`src/rtl/alu_control_seq.sv`:
```
// Registered ALU control for the ID/EX boundary: decodes aluop/function into an
// extended ALU opcode and sequences multi-cycle MULT/DIV with a HI/LO stall.
module alu_control_seq #(
   parameter int ALU_OP_W = 5,
   parameter int AOP_W    = 4,
   parameter int MUL_LAT  = 4,
   parameter int DIV_LAT  = 32
) (
   input  logic                clk,
   input  logic                reset,
   input  logic                valid_in,
   input  logic [5:0]          inst_function,
   input  logic [AOP_W-1:0]    control_aluop,
   input  logic                hold,
   input  logic                flush,
   output logic                ready_out,
   output logic [ALU_OP_W-1:0] alu_opcode,
   output logic                var_shift,
   output logic                illegal,
   output logic                valid_out,
   output logic                md_busy,
   output logic                md_done
);

   typedef enum logic [4:0] {
      OP_SLL  = 5'd0,  OP_SRL  = 5'd1,  OP_SRA  = 5'd2,  OP_ADD   = 5'd3,
      OP_SUB  = 5'd4,  OP_AND  = 5'd5,  OP_OR   = 5'd6,  OP_XOR   = 5'd7,
      OP_NOR  = 5'd8,  OP_SLT  = 5'd9,  OP_LUI  = 5'd10, OP_ADDU  = 5'd11,
      OP_SUBU = 5'd12, OP_SLTU = 5'd13, OP_MFHI = 5'd14, OP_MFLO  = 5'd15,
      OP_MULT = 5'd16, OP_MULTU = 5'd17, OP_DIV = 5'd18, OP_DIVU  = 5'd19,
      OP_NOP  = 5'd31
   } alu_op_e;

   typedef enum logic {MD_IDLE, MD_BUSY} md_state_e;

   localparam int MAX_LAT = (MUL_LAT > DIV_LAT) ? MUL_LAT : DIV_LAT;
   localparam int CNT_W   = (MAX_LAT > 1) ? $clog2(MAX_LAT) : 1;
   localparam logic [CNT_W-1:0] MUL_INIT = CNT_W'(MUL_LAT - 1);
   localparam logic [CNT_W-1:0] DIV_INIT = CNT_W'(DIV_LAT - 1);

   alu_op_e             dec_op;
   logic                dec_var;
   logic                dec_ill;
   logic                dec_hilo;
   logic                dec_mul;
   logic                dec_div;
   logic                accept;

   logic [ALU_OP_W-1:0] alu_opcode_d, alu_opcode_q;
   logic                var_shift_d, var_shift_q;
   logic                illegal_d, illegal_q;
   logic                valid_out_d, valid_out_q;
   md_state_e           state_d, state_q;
   logic [CNT_W-1:0]    cnt_d, cnt_q;

   // NOTE: every combinational output gets a default first, so no path can infer a latch.
   always_comb begin
      dec_op  = OP_NOP;
      dec_var = 1'b0;
      dec_ill = 1'b0;
      case (control_aluop)
         AOP_W'(0): begin
            case (inst_function)
               6'b000000: dec_op = OP_SLL;
               6'b000010: dec_op = OP_SRL;
               6'b000011: dec_op = OP_SRA;
               6'b000100: begin dec_op = OP_SLL; dec_var = 1'b1; end
               6'b000110: begin dec_op = OP_SRL; dec_var = 1'b1; end
               6'b000111: begin dec_op = OP_SRA; dec_var = 1'b1; end
               6'b010000: dec_op = OP_MFHI;
               6'b010010: dec_op = OP_MFLO;
               6'b011000: dec_op = OP_MULT;
               6'b011001: dec_op = OP_MULTU;
               6'b011010: dec_op = OP_DIV;
               6'b011011: dec_op = OP_DIVU;
               6'b100000: dec_op = OP_ADD;
               6'b100001: dec_op = OP_ADDU;
               6'b100010: dec_op = OP_SUB;
               6'b100011: dec_op = OP_SUBU;
               6'b100100: dec_op = OP_AND;
               6'b100101: dec_op = OP_OR;
               6'b100110: dec_op = OP_XOR;
               6'b100111: dec_op = OP_NOR;
               6'b101010: dec_op = OP_SLT;
               6'b101011: dec_op = OP_SLTU;
               default:   dec_ill = 1'b1;
            endcase
         end
         AOP_W'(1): dec_op = OP_ADD;
         AOP_W'(2): dec_op = OP_AND;
         AOP_W'(3): dec_op = OP_OR;
         AOP_W'(4): dec_op = OP_XOR;
         AOP_W'(5): dec_op = OP_LUI;
         AOP_W'(6): dec_op = OP_SLT;
         AOP_W'(7): dec_op = OP_SUB;
         AOP_W'(8): dec_op = OP_ADDU;
         AOP_W'(9): dec_op = OP_SLTU;
         default:   dec_ill = 1'b1;
      endcase
   end

   assign dec_mul  = (dec_op == OP_MULT) || (dec_op == OP_MULTU);
   assign dec_div  = (dec_op == OP_DIV)  || (dec_op == OP_DIVU);
   assign dec_hilo = dec_mul || dec_div || (dec_op == OP_MFHI) || (dec_op == OP_MFLO);

   // HI/LO readers and new MULT/DIV wait until the sequencer is idle.
   assign ready_out = !hold && !(md_busy && dec_hilo);
   assign accept    = valid_in && ready_out && !flush;

   always_comb begin
      alu_opcode_d = alu_opcode_q;
      var_shift_d  = var_shift_q;
      illegal_d    = illegal_q;
      valid_out_d  = valid_out_q;
      if (!hold || flush) begin
         valid_out_d  = accept;
         alu_opcode_d = accept ? ALU_OP_W'(dec_op) : ALU_OP_W'(OP_NOP);
         var_shift_d  = accept && dec_var;
         illegal_d    = accept && dec_ill;
      end
   end

   always_comb begin
      state_d = state_q;
      cnt_d   = cnt_q;
      md_busy = (state_q == MD_BUSY);
      md_done = 1'b0;
      case (state_q)
         MD_IDLE: begin
            if (accept && dec_mul) begin
               state_d = MD_BUSY;
               cnt_d   = MUL_INIT;
            end else if (accept && dec_div) begin
               state_d = MD_BUSY;
               cnt_d   = DIV_INIT;
            end
         end
         MD_BUSY: begin
            if (cnt_q == '0) begin
               md_done = 1'b1;
               state_d = MD_IDLE;
            end else begin
               cnt_d = cnt_q - 1'b1;
            end
         end
         default: state_d = MD_IDLE;
      endcase
   end

   // NOTE: sequential state uses non-blocking assignments so all flops update together.
   always_ff @(posedge clk or posedge reset) begin
      if (reset) begin
         alu_opcode_q <= ALU_OP_W'(OP_NOP);
         var_shift_q  <= 1'b0;
         illegal_q    <= 1'b0;
         valid_out_q  <= 1'b0;
         state_q      <= MD_IDLE;
         cnt_q        <= '0;
      end else begin
         alu_opcode_q <= alu_opcode_d;
         var_shift_q  <= var_shift_d;
         illegal_q    <= illegal_d;
         valid_out_q  <= valid_out_d;
         state_q      <= state_d;
         cnt_q        <= cnt_d;
      end
   end

   assign alu_opcode = alu_opcode_q;
   assign var_shift  = var_shift_q;
   assign illegal    = illegal_q;
   assign valid_out  = valid_out_q;

endmodule

```
`config.mk`:
```
export PLATFORM = ihp-sg13g2
export DESIGN_NAME = alu_control_seq
export DESIGN_NICKNAME = d
export VERILOG_FILES = /design/src/rtl/alu_control_seq.sv
export SDC_FILE = /design/constraint.sdc
export NUM_CORES = 1
export LEC_CHECK = 0
export ABC_AREA = 1
export ABC_CLOCK_PERIOD_IN_PS = 1700
export BUFFER_PORTS_ARGS = -buffer_cell sg13g2_buf_4
export CORE_MARGIN = 24
export CORE_UTILIZATION = 41
export CTS_BUF_LIST = sg13g2_buf_4 sg13g2_buf_8 sg13g2_buf_16
export CTS_CLUSTER_DIAMETER = 120
export CTS_CLUSTER_SIZE = 8
export DETAILED_ROUTE_END_ITERATION = 8
export PLACE_DENSITY = 0.66
export SYNTH_ARGS = -nofsm -noshare
export SYNTH_HDL_FRONTEND = slang
export SYNTH_SLANG_ARGS = --single-unit
```
`constraint.sdc`:
```
create_clock -name clk -period 1.7 [get_ports clk]
set_clock_uncertainty 0.1 [all_clocks]
set_input_delay 0.17 -clock clk [delete_from_list [all_inputs] [get_ports clk]]
set_output_delay 0.17 -clock clk [all_outputs]
set_load 0.01 [all_outputs]
```
==> results of run 1 <==
==> synthesized netlist by cell type <==
cell	count	share of area [%]
o21ai_1	17	7.5
nand2b_2	2	1.4
nor2_1	21	7.4
nand4_1	3	1.6
nor3_1	2	0.88
nor2b_1	4	1.8
a22oi_1	1	0.53
inv_2	5	1.8
nand3b_1	2	1.2
nand2b_1	1	0.44
nor2_2	5	2.7
xnor2_1	2	1.4
nand2_1	36	13
nand2_2	6	3.2
a21o_1	2	1.2
and2_1	2	0.88
dfrbpq_1	14	33
nor2b_2	1	0.62
a21oi_1	8	3.5
nand3_1	20	8.8
inv_1	26	6.9
==> state kept, by name (all words and copies together) (netlist names) <==
signal,flops
cnt_q,5
illegal,1
alu_opcode,5
var_shift,1
md_busy,1
valid_out,1
==> stage by stage <==
stage / utilization [%] / total power [W] / TNS (ns) / hold slack, ns / worst slack (ns)
2_1_floorplan: - / 0.000527 / 0 / 0.168 / 0.184
3_3_place_gp: 51.1 / 0.000576 / -0.132 / 0.185 / -0.0309
3_5_place_dp: 51.1 / 0.000577 / -0.328 / 0.183 / -0.0748
4_1_cts: 52.0 / 0.000704 / 0 / 0.149 / 0.0976
5_1_grt: 52.7 / 0.000731 / 0 / 0.165 / 0.0133
6_report: 52.7 / 0.000700 / 0 / 0.152 / 0.159
==> power groups by stage <==
stage          combinational [W]  clock, W  sequential [W]
3_5_place_dp            0.000112         0        0.000465
2_1_floorplan          0.0000621         0        0.000465
4_1_cts                 0.000113  0.000132        0.000459
5_1_grt                 0.000128  0.000144        0.000459
6_report                0.000113  0.000128        0.000459
3_3_place_gp            0.000110         0        0.000465
==> worst max path at each step <==
stage | startpoint | to | slack [ns] | cells after the start
after floorplan | control_aluop[2] | alu_opcode[2] | 0.18 | 14
after global placement | inst_function[4] | cnt_q[2] | -0.03 | 17
after detailed placement | inst_function[4] | cnt_q[0] | -0.07 | 17
after CTS | inst_function[4] | cnt_q[0] | 0.1 | 17
after global routing | inst_function[4] | ready_out | 0.01 | 13
final | inst_function[4] | ready_out | 0.16 | 15
==> metal layers <==
layer | wire length, um | GRT usage, %
Metal2 | 2090 | 10.5
Metal3 | 2030 | 7.43
Metal4 | 95 | 0.168
Metal5 | 0 | 0
==> worst reg2reg max path: stages (launching register included) <==
cell and delay [ns]:
dfrbpq_1 0.23, nor2_1 0.11, nand2b_1 0.12, nor2_1 0.12, inv_1 0.07, nor2_1 0.06
inv_1 0.04, nand2_1 0.09, nand2_2 0.11, o21ai_1 0.06, nand2_1 0.07
==> kinds of logic after synthesis <==
kind of cell | share of synthesized area (%)
xor gates and xnor gates | 1.41
and+or+nand+nor | 43.7
buffers and inverters | 8.67
AOI/OAI and AO/OA | 12.8
DFF | 33.4
==> cell type report <==
type                       instances  area share [%]
clock buffer                       3            1.72
inverter                          31            7.10
multi-input combinational        135            47.1
sequential                        14            27.1
timing repair buffer              33            16.9
==> timing repair <==
item	in CTS	in global routing
setup buffers	0	3
setup endpoints to repair	0	8
resized for setup	0	2
==> results by stage, run 1 <==
Final layout:
- In the final layout, the multi-input gates occupy 0.00119 mm2.
- The finished layout holds 216 standard cells, fillers aside.
- The library cells used most frequently in the layout, excluding fill and tap cells, are nand2_1, buf_4, inv_1.
- The finished cells cover 0.00253 mm2.
- The combined flip-flop and latch cell area is 686 um2.
- Leaving out fill and tap cells, the most frequent cell in the layout is nand2_1.
- Counting the fill cells in the layout gives 304.
- The share of post-route cells with drive strength above 1 is 23.1%.
- The repair_antennas step left the layout with diodes totalling 0.
- Compared with the post-synthesis result, the final layout area differs by 23.3%.
- The number of nets in the finished design is 233.

Place:
- The count of input and output buffers is 25.
- The final weighted congestion of routability-driven global placement is 0.518.
- The area of placed instances is 0.00245 mm2.
- The wire-length estimate of the detail-placed layout is 3.58 mm.
- The number of placed instances, taps included, is 210.

Clock network:
- After clock tree synthesis, the clock-pin slew on the worst setup and hold paths is 0.05 ns.
- The clock root buffer master is buf_4.
- The clock drives 14 sinks.
- In this run, CTS created clock tree buffers numbering 3.
- The quantity of hold-fixing buffers added after cts is 0.
- CTS built an H-tree with a depth of 1.
- The clock passes through at most 2 buffers.
- TritonCTS built the clock tree.
- The clock network latency to the later pin of the worst-skew pair is 0.17 ns.

Power and ir drop:
- Per report_power, the sequential group accounts for 65.6% of the total.
- In this run, the clock network consumes 18.3% of the power.
- Of the total power, the share spent switching nets is 18.5%.
- The analysis attributes to cell leakage a power of 152 nW.
- The combinational power share is 16.1%.
- The internal portion of total power is 0.000571 W.
- The maximum resistive drop on vdd is 0.00128 V.
- The net switching component of the power is 0.000129 W.
- The total power density per cell area is 277 mW/mm2.

Worst setup path:
- In this run the critical register-to-register path is captured at cnt_q[0].
- The number of buffers and inverters on the critical path is 4.
- The startpoint identified for the worst register-to-register timing path is cnt_q[0].
- The worst reg2reg path depth is 10.
- For this design, the slowest cell found on the critical path is nand4_1.
- At the worst endpoint, the required time is 1.43 ns.
- The dominant delay contributor by cell family on the critical path is simple AND/OR/NAND/NOR gates.
- The critical path is of the input pin to output pin type.
- For this run, the slowest stage of the critical path takes 0.13 ns.
- The most frequent cell on the critical path is nand2_1.
- In this run the register-to-register setup slack is 0.42 ns.
- At the worst endpoint, the arrival time is 1.27 ns.
- Of all nets on the critical path, the largest fanout is 6.
- The sort of element at the end of the critical path is an output pin.
- The type of element launching the critical path is an input pin.
- Traced cell by cell, the critical path runs through buf_4 > inv_2 > nor2_2 > nand2_2 > nand2_1 > nand2_1 > nand2_1 > nor2_1 > nand3_1 > inv_2 > nor2b_2 > nand4_1 > nand2_2 > a21oi_1 > buf_4.

Synthesis:
- For this run, the number of Yosys warnings is 1.
- The cell area that synthesis handed to floorplanning was 0.00205 mm2.
- After synthesis, the mean cell area works out to 11.4 um2.
- Sequential cells were found to cover 33.4% of the synthesized design area.
- The number of library cell types mapped by synthesis is 21.
- Synthesis produced a netlist whose cell count is 180.
- The flip-flop and latch count after synthesis is 14.
- Synthesis produced a netlist with a net count of 195.

STA:
- The max-fanout violation count is 0.
- Headroom to the max-slew limit came out at 91.2%.
- Setup violations remaining at the end of the flow were counted as 0.
- The final max-slew violation count came to 0.
- Setup repair after global routing left no endpoint under its margin.
- The top achievable clock speed is 0.649 GHz.
- The transition at the pin with the smallest max-transition slack is 0.221 ns.
- The number of hold-slack violations in the final timing report is 0.
- The worst path uses 90.7% of the clock period.
- The clock period minus worst slack is 1.54 ns.

Die:
- The area of the core is 0.00480 mm2.
- The effective utilization at floorplan is 42.7%.
- The overall die height is 119 um.
- The die footprint is 0.0141 mm2.
- Across the placement rows, the number of tap cells is 0.
- Row generation in the floorplan step produced 18 rows.
- The x dimension of the die is 119 um.
- The number of top-level design ports is 26.

Routing:
- After detailed routing, the number of vias per cell comes to 5.57.
- For this block, the initial DRC count from the detailed router was 86.
- The sum of routed wire length over all layers is 4.22 mm.
- Across all layers, the routed design uses 1,203 vias.
- The pre-antenna-repair detailed-routing pass consisted of 4 iterations.
- Dividing the detail-routed wire length by the instance count gives 19.5 um.
- After detailed routing, the number of remaining DRC violations is 0.
- Once detail routing completed, the nets flagged for antenna violations numbered 0.

GRT:
- The number of antenna violations at the first check in global routing is 0.
- The number of global-route vias before repair is 1,272.
- The first global-routing pass estimated 7.32 mm of wire.
- The maximum number of pins on one net before global-route repair is 9.
- The total congestion overflow after global routing is 0.
- For this run, the total global-route usage over all layers was measured as 4.44%.

Flow run:
- The number of violations of the max-capacitance limit is 0.

Min path:
- The startpoint identified for the worst hold timing path is flush.
- The endpoint with the worst hold slack is alu_opcode[1].
- The worst hold path passes through 4 cells.
- The class of the worst hold path is input pin to flip-flop.

Outcome:
- The run finished with clean final reports.
Power figures use the tool's default switching activity.
==> run 2: changes to the inputs <==
--- a/config.mk
+++ b/config.mk
@@ -6,15 +6,16 @@
 export NUM_CORES = 1
 export LEC_CHECK = 0
 export ABC_AREA = 1
-export ABC_CLOCK_PERIOD_IN_PS = 1700
+export ABC_CLOCK_PERIOD_IN_PS = 1300
 export BUFFER_PORTS_ARGS = -buffer_cell sg13g2_buf_4
+export CORE_ASPECT_RATIO = 0.9
 export CORE_MARGIN = 24
 export CORE_UTILIZATION = 41
 export CTS_BUF_LIST = sg13g2_buf_4 sg13g2_buf_8 sg13g2_buf_16
 export CTS_CLUSTER_DIAMETER = 120
 export CTS_CLUSTER_SIZE = 8
 export DETAILED_ROUTE_END_ITERATION = 8
-export PLACE_DENSITY = 0.66
+export PLACE_DENSITY = 0.69
 export SYNTH_ARGS = -nofsm -noshare
 export SYNTH_HDL_FRONTEND = slang
 export SYNTH_SLANG_ARGS = --single-unit
==> constraint.sdc (replaced) <==
create_clock -name clk -period 1.3 [get_ports clk]
set_clock_uncertainty 0.1 [all_clocks]
set_input_delay 0.13 -clock clk [delete_from_list [all_inputs] [get_ports clk]]
set_output_delay 0.13 -clock clk [all_outputs]
set_load 0.01 [all_outputs]
==> results by stage, run 2 (same netlist as run 1, synthesis figures left out) <==
Die:
- The number of top-level design ports is 26 (unchanged).
- The total number of tap cells is 0 (unchanged).
- The die footprint is 0.0141 mm2 (about the same).
- The row count is 17 (-1).
- The area of the core is 0.00478 mm2 (-0.42%).
- The x dimension of the die is 123 um (+3.2%).
- The effective utilization at floorplan is 42.9% (+0.18 points).
- The overall die height is 115 um (-3.1%).

Final layout:
- The number of nets in the finished design is 295 (+27%).
- The count of inserted antenna diode cells was 0 (unchanged).
- The summed area of non-filler cells in the final layout was 0.00314 mm2 (+24%).
- The post-layout instance count excluding filler cells is 278 (+29%).
- Relative to the synthesized area, the layout overhead comes to 52.9%.
- In the layout the commonest cells are buf_1, nand2_1, buf_4.
- The share of post-route cells with drive strength above 1 was 29.5% (+6.3 points).
- The most common cell after layout, fill and taps aside is buf_1.

Worst setup path:
- The destination of the worst register-to-register timing path is cnt_q[3].
- The largest fanout on the critical path is 6 (unchanged).
- The worst reg2reg path depth came to 12 (+2).
- The critical path goes through buf_4 > inv_2 > nand2_1 > nor2_1 > nand2_2 > buf_1 > and2_1 > nand2_1 > a21oi_1 > nand2_1 > nand4_1 > nand2_2 > buf_1 > nand2_2 > nand4_1 > buf_4 > nand2_2 > o21ai_1 > nand2_1.
- The largest stage delay on the critical path is 0.13 ns (about the same).
- The launch point of the worst reg-to-reg path is cnt_q[0].
- The required time reported for the critical path endpoint was 1.26 ns (-0.17 ns).
- The critical path in this run is classified as input pin to flip-flop.
- Among all stages on the critical path, the largest delay is contributed by nor2_1.
- The flop-to-flop setup slack came to 0.01 ns (-0.41 ns).
- The type of element launching the critical path is an input pin.
- The endpoint arrival time on the critical path is 1.51 ns (+0.24 ns).
- STA classifies the critical path endpoint as a flip-flop.

Clock network:
- The number of buffers created by CTS is 3 (unchanged).
- The clock network latency to the later pin of the worst-skew pair is 0.17 ns (about the same).
- The number of buffers between clock root and the deepest sink is 2 (unchanged).
- The TritonCTS clock tree is done.
- The clock input transition at the sequential cells of the worst setup and hold paths was 0.05 ns (about the same).
- The CTS sink count is 14 (unchanged).
- The maximum level of the CTS H-tree is 1 (unchanged).
- CTS placed an instance of buf_4 at the clock tree root.

STA:
- The max-fanout violation count is 0 (unchanged).
- The transition at the pin with the smallest max-transition slack is 0.205 ns (-0.0159 ns).
- Dividing the final minimum period by the clock period gives 119%.
- The number of hold-slack violations in the final timing report is 0 (unchanged).
- The setup violation total in the final timing report is 15 (+15).
- The final max-slew violation count is 0 (unchanged).
- Setup repair after global routing could not meet its margin everywhere.
- The worst hold slack is 0.113 ns (-0.0395 ns).
- Derived from the worst setup path, the maximum achievable clock frequency is 0.644 GHz.
- The final worst-path setup slack came to -0.253 ns (-0.412 ns).
- The clock period minus worst slack is 1.55 ns.
- The max-slew headroom at the worst pin is 91.8% (+0.64 points).

Place:
- The half-perimeter wire length after detailed placement came to 4.00 mm (+12%).
- The count of input and output buffers is 25 (unchanged).
- The area of placed instances came to 0.00274 mm2 (+12%).
- The pre-CTS setup slack is -0.435 ns (-0.360 ns).
- The final weighted congestion of routability-driven global placement was 0.475 (-8.3%).
- The number of placed cells counting well taps came to 244 (+16%).

GRT:
- The number of antenna violations at the first check in global routing was 0 (unchanged).
- The global-route wire length before repair is 8.69 mm (+19%).
- The maximum number of pins on one net before global-route repair was 9 (unchanged).
- The total congestion overflow after global routing is 0 (unchanged).
- The total routing resource utilization after global routing is 5.26% (+0.82 points).
- The number of global-route vias before repair was 1,476 (+16%).

Routing:
- The count of routing violations after the opening detailed-route iteration was 112 (+30%).
- The first-pass iteration count of the detailed router is 4 (unchanged).
- The routed length per instance was 19.3 um (-1.0%).
- The post-detailed-route via-to-cell ratio is 5.27 (-5.4%).
- The sum of routed wire length over all layers is 5.37 mm (+27%).
- The total number of vias is 1,464 (+22%).
- The total DRC errors in the routed layout is 0 (unchanged).
- The antenna violation net count after detailed routing is 0 (unchanged).

Min path:
- The worst hold path begins at flush.
- The tightest min-delay check is of the input pin to flip-flop type.
- The endpoint with the worst hold slack is alu_opcode[1].
- The number of instances on the worst hold path is 4 (unchanged).

Outcome:
- The run finished, with violations left.
- The final reports fail on negative setup slack.

Flow run:
- The number of violations of the max-capacitance limit came to 0 (unchanged).

Power and ir drop:
- The total power density per cell area is 315 mW/mm2 (+14%).
- The leakage power summed over all cells is 123 nW (-19%).
- The total power came to 0.000988 W (+41%).
- The maximum resistive drop on vdd is 0.00358 V (+180%).
==> run 2: cell count changes in the layout (fill, tap and decap cells not counted), moves of 2 or more <==
cell / previous run / this run
nand2_2: 7 / 13
inv_1: 25 / 23
buf_1: 7 / 60
dfrbpq_2: 0 / 2
nor2_1: 21 / 10
buf_2: 0 / 9
a21oi_1: 8 / 6
buf_8: 0 / 3
nand2_1: 35 / 29
nor2_2: 5 / 16
buf_4: 29 / 25
a21oi_2: 0 / 2
dfrbpq_1: 14 / 12
==> run 2: per-layer routing <==
metal,vias to the layer above,routed length [um],global-route usage (%)
Metal5,-,0,0
Metal4,0,313,0
Metal3,58,2000,7.12
Metal2,621,3050,15.2
Metal1,785,-,-
==> run 2: cell type report <==
type,instances,area [um2]
inverters,31,187
multi-input cells,135,1260
flip-flops and latches,14,689
repair buffers,95,953
fillers,256,1640
clock buffers,3,43.5
==> run 2: per-stage QoR <==
stage               utilization [%]  setup TNS, ns
floorplan                         -         -0.861
global placement               57.3          -3.87
detailed placement             57.3          -4.80
CTS                            63.3          -1.77
global route                   65.6          -4.59
finish                         65.6          -2.75
==> run 2: report_power, final <==
part	internal (W)	switching (W)
sequential	0.000597	0.00000509
combinational	0.000108	0.000108
clock	0.0000852	0.0000845
total	0.000790	0.000198
==> run 2: worst max-delay path: cells and delay by family <==
| kind | cells | cell delay [ns] |
|---|---|---|
| buf+inv | 5 | 0.38 |
| simple gates | 12 | 0.86 |
| compound gates | 2 | 0.13 |
==> run 2: timing repair <==
action                                  4_1_cts  5_1_grt
pin swaps                                    14       12
setup buffers                                24       10
gates resized for setup                      12       14
hold buffers                                  0        0
endpoints found under the setup margin       16       16
==> run 2: worst max-delay path by stage <==
stage	start	end	slack, ns
final	inst_function[3]	cnt_q[1]	-0.25
after global routing	inst_function[4]	cnt_q[2]	-0.37
after CTS	inst_function[4]	ready_out	-0.18
after detailed placement	inst_function[1]	cnt_q[0]	-0.44
after global placement	inst_function[4]	cnt_q[2]	-0.36
after floorplan	control_aluop[2]	cnt_q[1]	-0.14
==> run 3: changes to the inputs <==
--- a/config.mk
+++ b/config.mk
@@ -15,7 +15,9 @@
 export CTS_CLUSTER_DIAMETER = 120
 export CTS_CLUSTER_SIZE = 8
 export DETAILED_ROUTE_END_ITERATION = 8
+export MAX_ROUTING_LAYER = Metal4
 export PLACE_DENSITY = 0.69
 export SYNTH_ARGS = -nofsm -noshare
 export SYNTH_HDL_FRONTEND = slang
 export SYNTH_SLANG_ARGS = --single-unit
+export TNS_END_PERCENT = 30
==> results by stage, run 3 (same netlist as run 1, synthesis figures left out) <==
Worst setup path:
- The origin of the worst setup path is inst_function[4].
- The endpoint arrival time on the critical path is 1.56 ns (+0.05 ns).
- The launch point of the worst reg-to-reg path is cnt_q[0].
- The largest fanout on the critical path is 6 (unchanged).
- The worst setup path is captured at a flip-flop.
- The setup path with the least slack is of type input pin to flip-flop.
- The required time reported for the critical path endpoint was 1.27 ns (about the same).
- The type of element launching the critical path is an input pin.
- The worst reg2reg path depth was 10 (-2).

STA:
- The clock period minus worst slack is 1.59 ns (+0.0360 ns).
- The transition at the pin with the smallest max-transition slack is 0.183 ns (-0.0219 ns).
- The final clock period utilization by the worst path came to 122% (+2.8 points).
- Setup repair after global routing could not meet its margin everywhere.
- The final worst-path setup slack is -0.289 ns (-0.0360 ns).
- The top achievable clock speed is 0.629 GHz (-2.3%).
- The final max-slew violation count is 0 (unchanged).
- The setup TNS after final layout came to -3.40 ns (-0.644 ns).
- The max-fanout violation count is 0 (unchanged).
- The setup violation total in the final timing report is 15 (unchanged).
- The max-slew headroom at the worst pin is 92.7% (+0.87 points).
- The number of hold-slack violations in the final timing report came to 0 (unchanged).

GRT:
- The number of antenna violations at the first check in global routing is 0 (unchanged).
- The total congestion overflow after global routing came to 0 (unchanged).
- The total routing resource utilization after global routing is 7.47% (+2.2 points).
- The number of global-route vias before repair was 1,497 (+1.4%).
- The global-route wire length before repair is 8.81 mm (+1.4%).
- The maximum number of pins on one net before global-route repair is 9 (unchanged).

Power and ir drop:
- The total power is 0.000980 W (-0.78%).
- The leakage power summed over all cells is 124 nW (+0.77%).
- The maximum resistive drop on vdd is 0.00384 V (+7.4%).
- The total power density per cell area is 315 mW/mm2 (about the same).

Die:
- The effective utilization at floorplan is 42.9% (unchanged).
- The row count is 17 (unchanged).
- The total number of tap cells was 0 (unchanged).
- The overall die height is 115 um (unchanged).
- The area of the core is 0.00478 mm2 (unchanged).
- The number of top-level design ports was 26 (unchanged).
- The die footprint is 0.0141 mm2 (unchanged).
- The x dimension of the die is 123 um (unchanged).

Min path:
- The number of instances on the worst hold path is 4 (unchanged).
- In this run the worst hold path is classified as input pin to flip-flop.
- The startpoint identified for the worst hold timing path is flush.

Clock network:
- The TritonCTS clock tree is done.
- The maximum level of the CTS H-tree is 1 (unchanged).
- The clock network latency to the later pin of the worst-skew pair was 0.18 ns (about the same).
- The clock root buffer master is buf_4.
- The number of buffers created by CTS is 3 (unchanged).
- The number of buffers between clock root and the deepest sink is 2 (unchanged).
- The CTS sink count was 14 (unchanged).
- The quantity of hold-fixing buffers added after cts is 0 (unchanged).
- The clock input transition at the sequential cells of the worst setup and hold paths is 0.05 ns (about the same).

Place:
- The count of input and output buffers is 25 (unchanged).
- The area of placed instances came to 0.00273 mm2 (-0.46%).
- The final weighted congestion of routability-driven global placement was 0.607 (+28%).
- The half-perimeter wire length after detailed placement is 3.93 mm (-1.7%).
- The pre-CTS setup slack is -0.461 ns (-0.0253 ns).

Final layout:
- The count of inserted antenna diode cells came to 0 (unchanged).
- The summed area of non-filler cells in the final layout is 0.00312 mm2 (-0.69%).
- The post-layout utilization of the core is 65.2% (-0.46 points).
- The number of nets in the finished design is 290 (-1.7%).
- The most common cell after layout, fill and taps aside is buf_1.
- The library cells used most frequently in the layout, excluding fill and tap cells, are buf_1, nand2_1, buf_4.
- The share of post-route cells with drive strength above 1 is 30.0% (+0.54 points).
- The area growth from synthesis to layout is 51.8%.

Outcome:
- The flow ran to the end, but the final reports show violations.
- The final reports fail on negative setup slack.

Routing:
- The post-detailed-route via-to-cell ratio is 5.43 (+3.2%).
- The total number of vias came to 1,483 (+1.3%).
- The first-pass iteration count of the detailed router is 4 (unchanged).
- The count of routing violations after the opening detailed-route iteration was 105 (-6.3%).
- The routed length per instance is 19.1 um (-1.1%).
- The antenna violation net count after detailed routing came to 0 (unchanged).
- The sum of routed wire length over all layers is 5.21 mm (-2.9%).
- The total DRC errors in the routed layout is 0 (unchanged).

Flow run:
- The number of violations of the max-capacitance limit is 0 (unchanged).
-- run 3: cell count changes in the layout (fill, tap and decap cells not counted), sizes merged --
cell	previous run	this run
buf	98	93
-- run 3: layout make-up --
type	count	area [um2]
Fill cell	264	1670
Multi-Input combinational cell	135	1270
Timing Repair Buffer	90	914
Sequential cell	14	689
Inverter	31	194
Clock buffer	3	43.5
-- run 3: where the power goes --
group	internal (W)	switching [W]
Combinational	0.000101	0.000105
Sequential	0.000596	0.00000463
Clock	0.0000853	0.0000888
Total	0.000782	0.000198
-- run 3: metal layers --
metal   wire length (um)  track usage (%)  part of all wire, %  up-vias
Metal1                 -                -                    -      775
Metal2              2990             14.9                   57      657
Metal3              2020             7.49                   39       51
Metal4               202                0                  3.9        0
Metal5                 0                -                    0        -
-- run 3: final timing paths --
kind | to | slack [ns]
max | cnt_q[0] | -0.29
min in group asynchronous | valid_out | 0.18
min reg2reg | alu_opcode[1] | 0.20
max reg2reg | cnt_q[0] | 0.06
max in group asynchronous | alu_opcode[1] | 0.70
min | alu_opcode[3] | 0.12
-- run 3: repair_timing --
action	in CTS	in global routing
setup buffers	21	8
endpoints found under the setup margin	16	16
resized for setup	12	20
gates cloned	0	0
pin swaps	9	21
-- run 3: metrics by stage --
step | instances | hold WS (ns)
3_5_place_dp | 244 | 0.188
5_1_grt | 273 | 0.131
4_1_cts | 268 | 0.112
3_3_place_gp | 244 | 0.184
2_1_floorplan | 180 | 0.168
6_report | 273 | 0.120
-- run 3: worst max-delay path, cell delays in order --
cell     delay (ns)
buf_16         0.06
inv_4          0.03
nor2_2         0.06
buf_1          0.08
nand3_1        0.04
nand3_1        0.11
nor2_2         0.08
nand3_1        0.14
nand2_1        0.09
nand4_1        0.18
nand2_2        0.06
buf_2          0.08
nand2_2        0.04
nand4_1        0.05
buf_4          0.11
nand2_2        0.08
o21ai_1        0.07
nand2_1        0.07
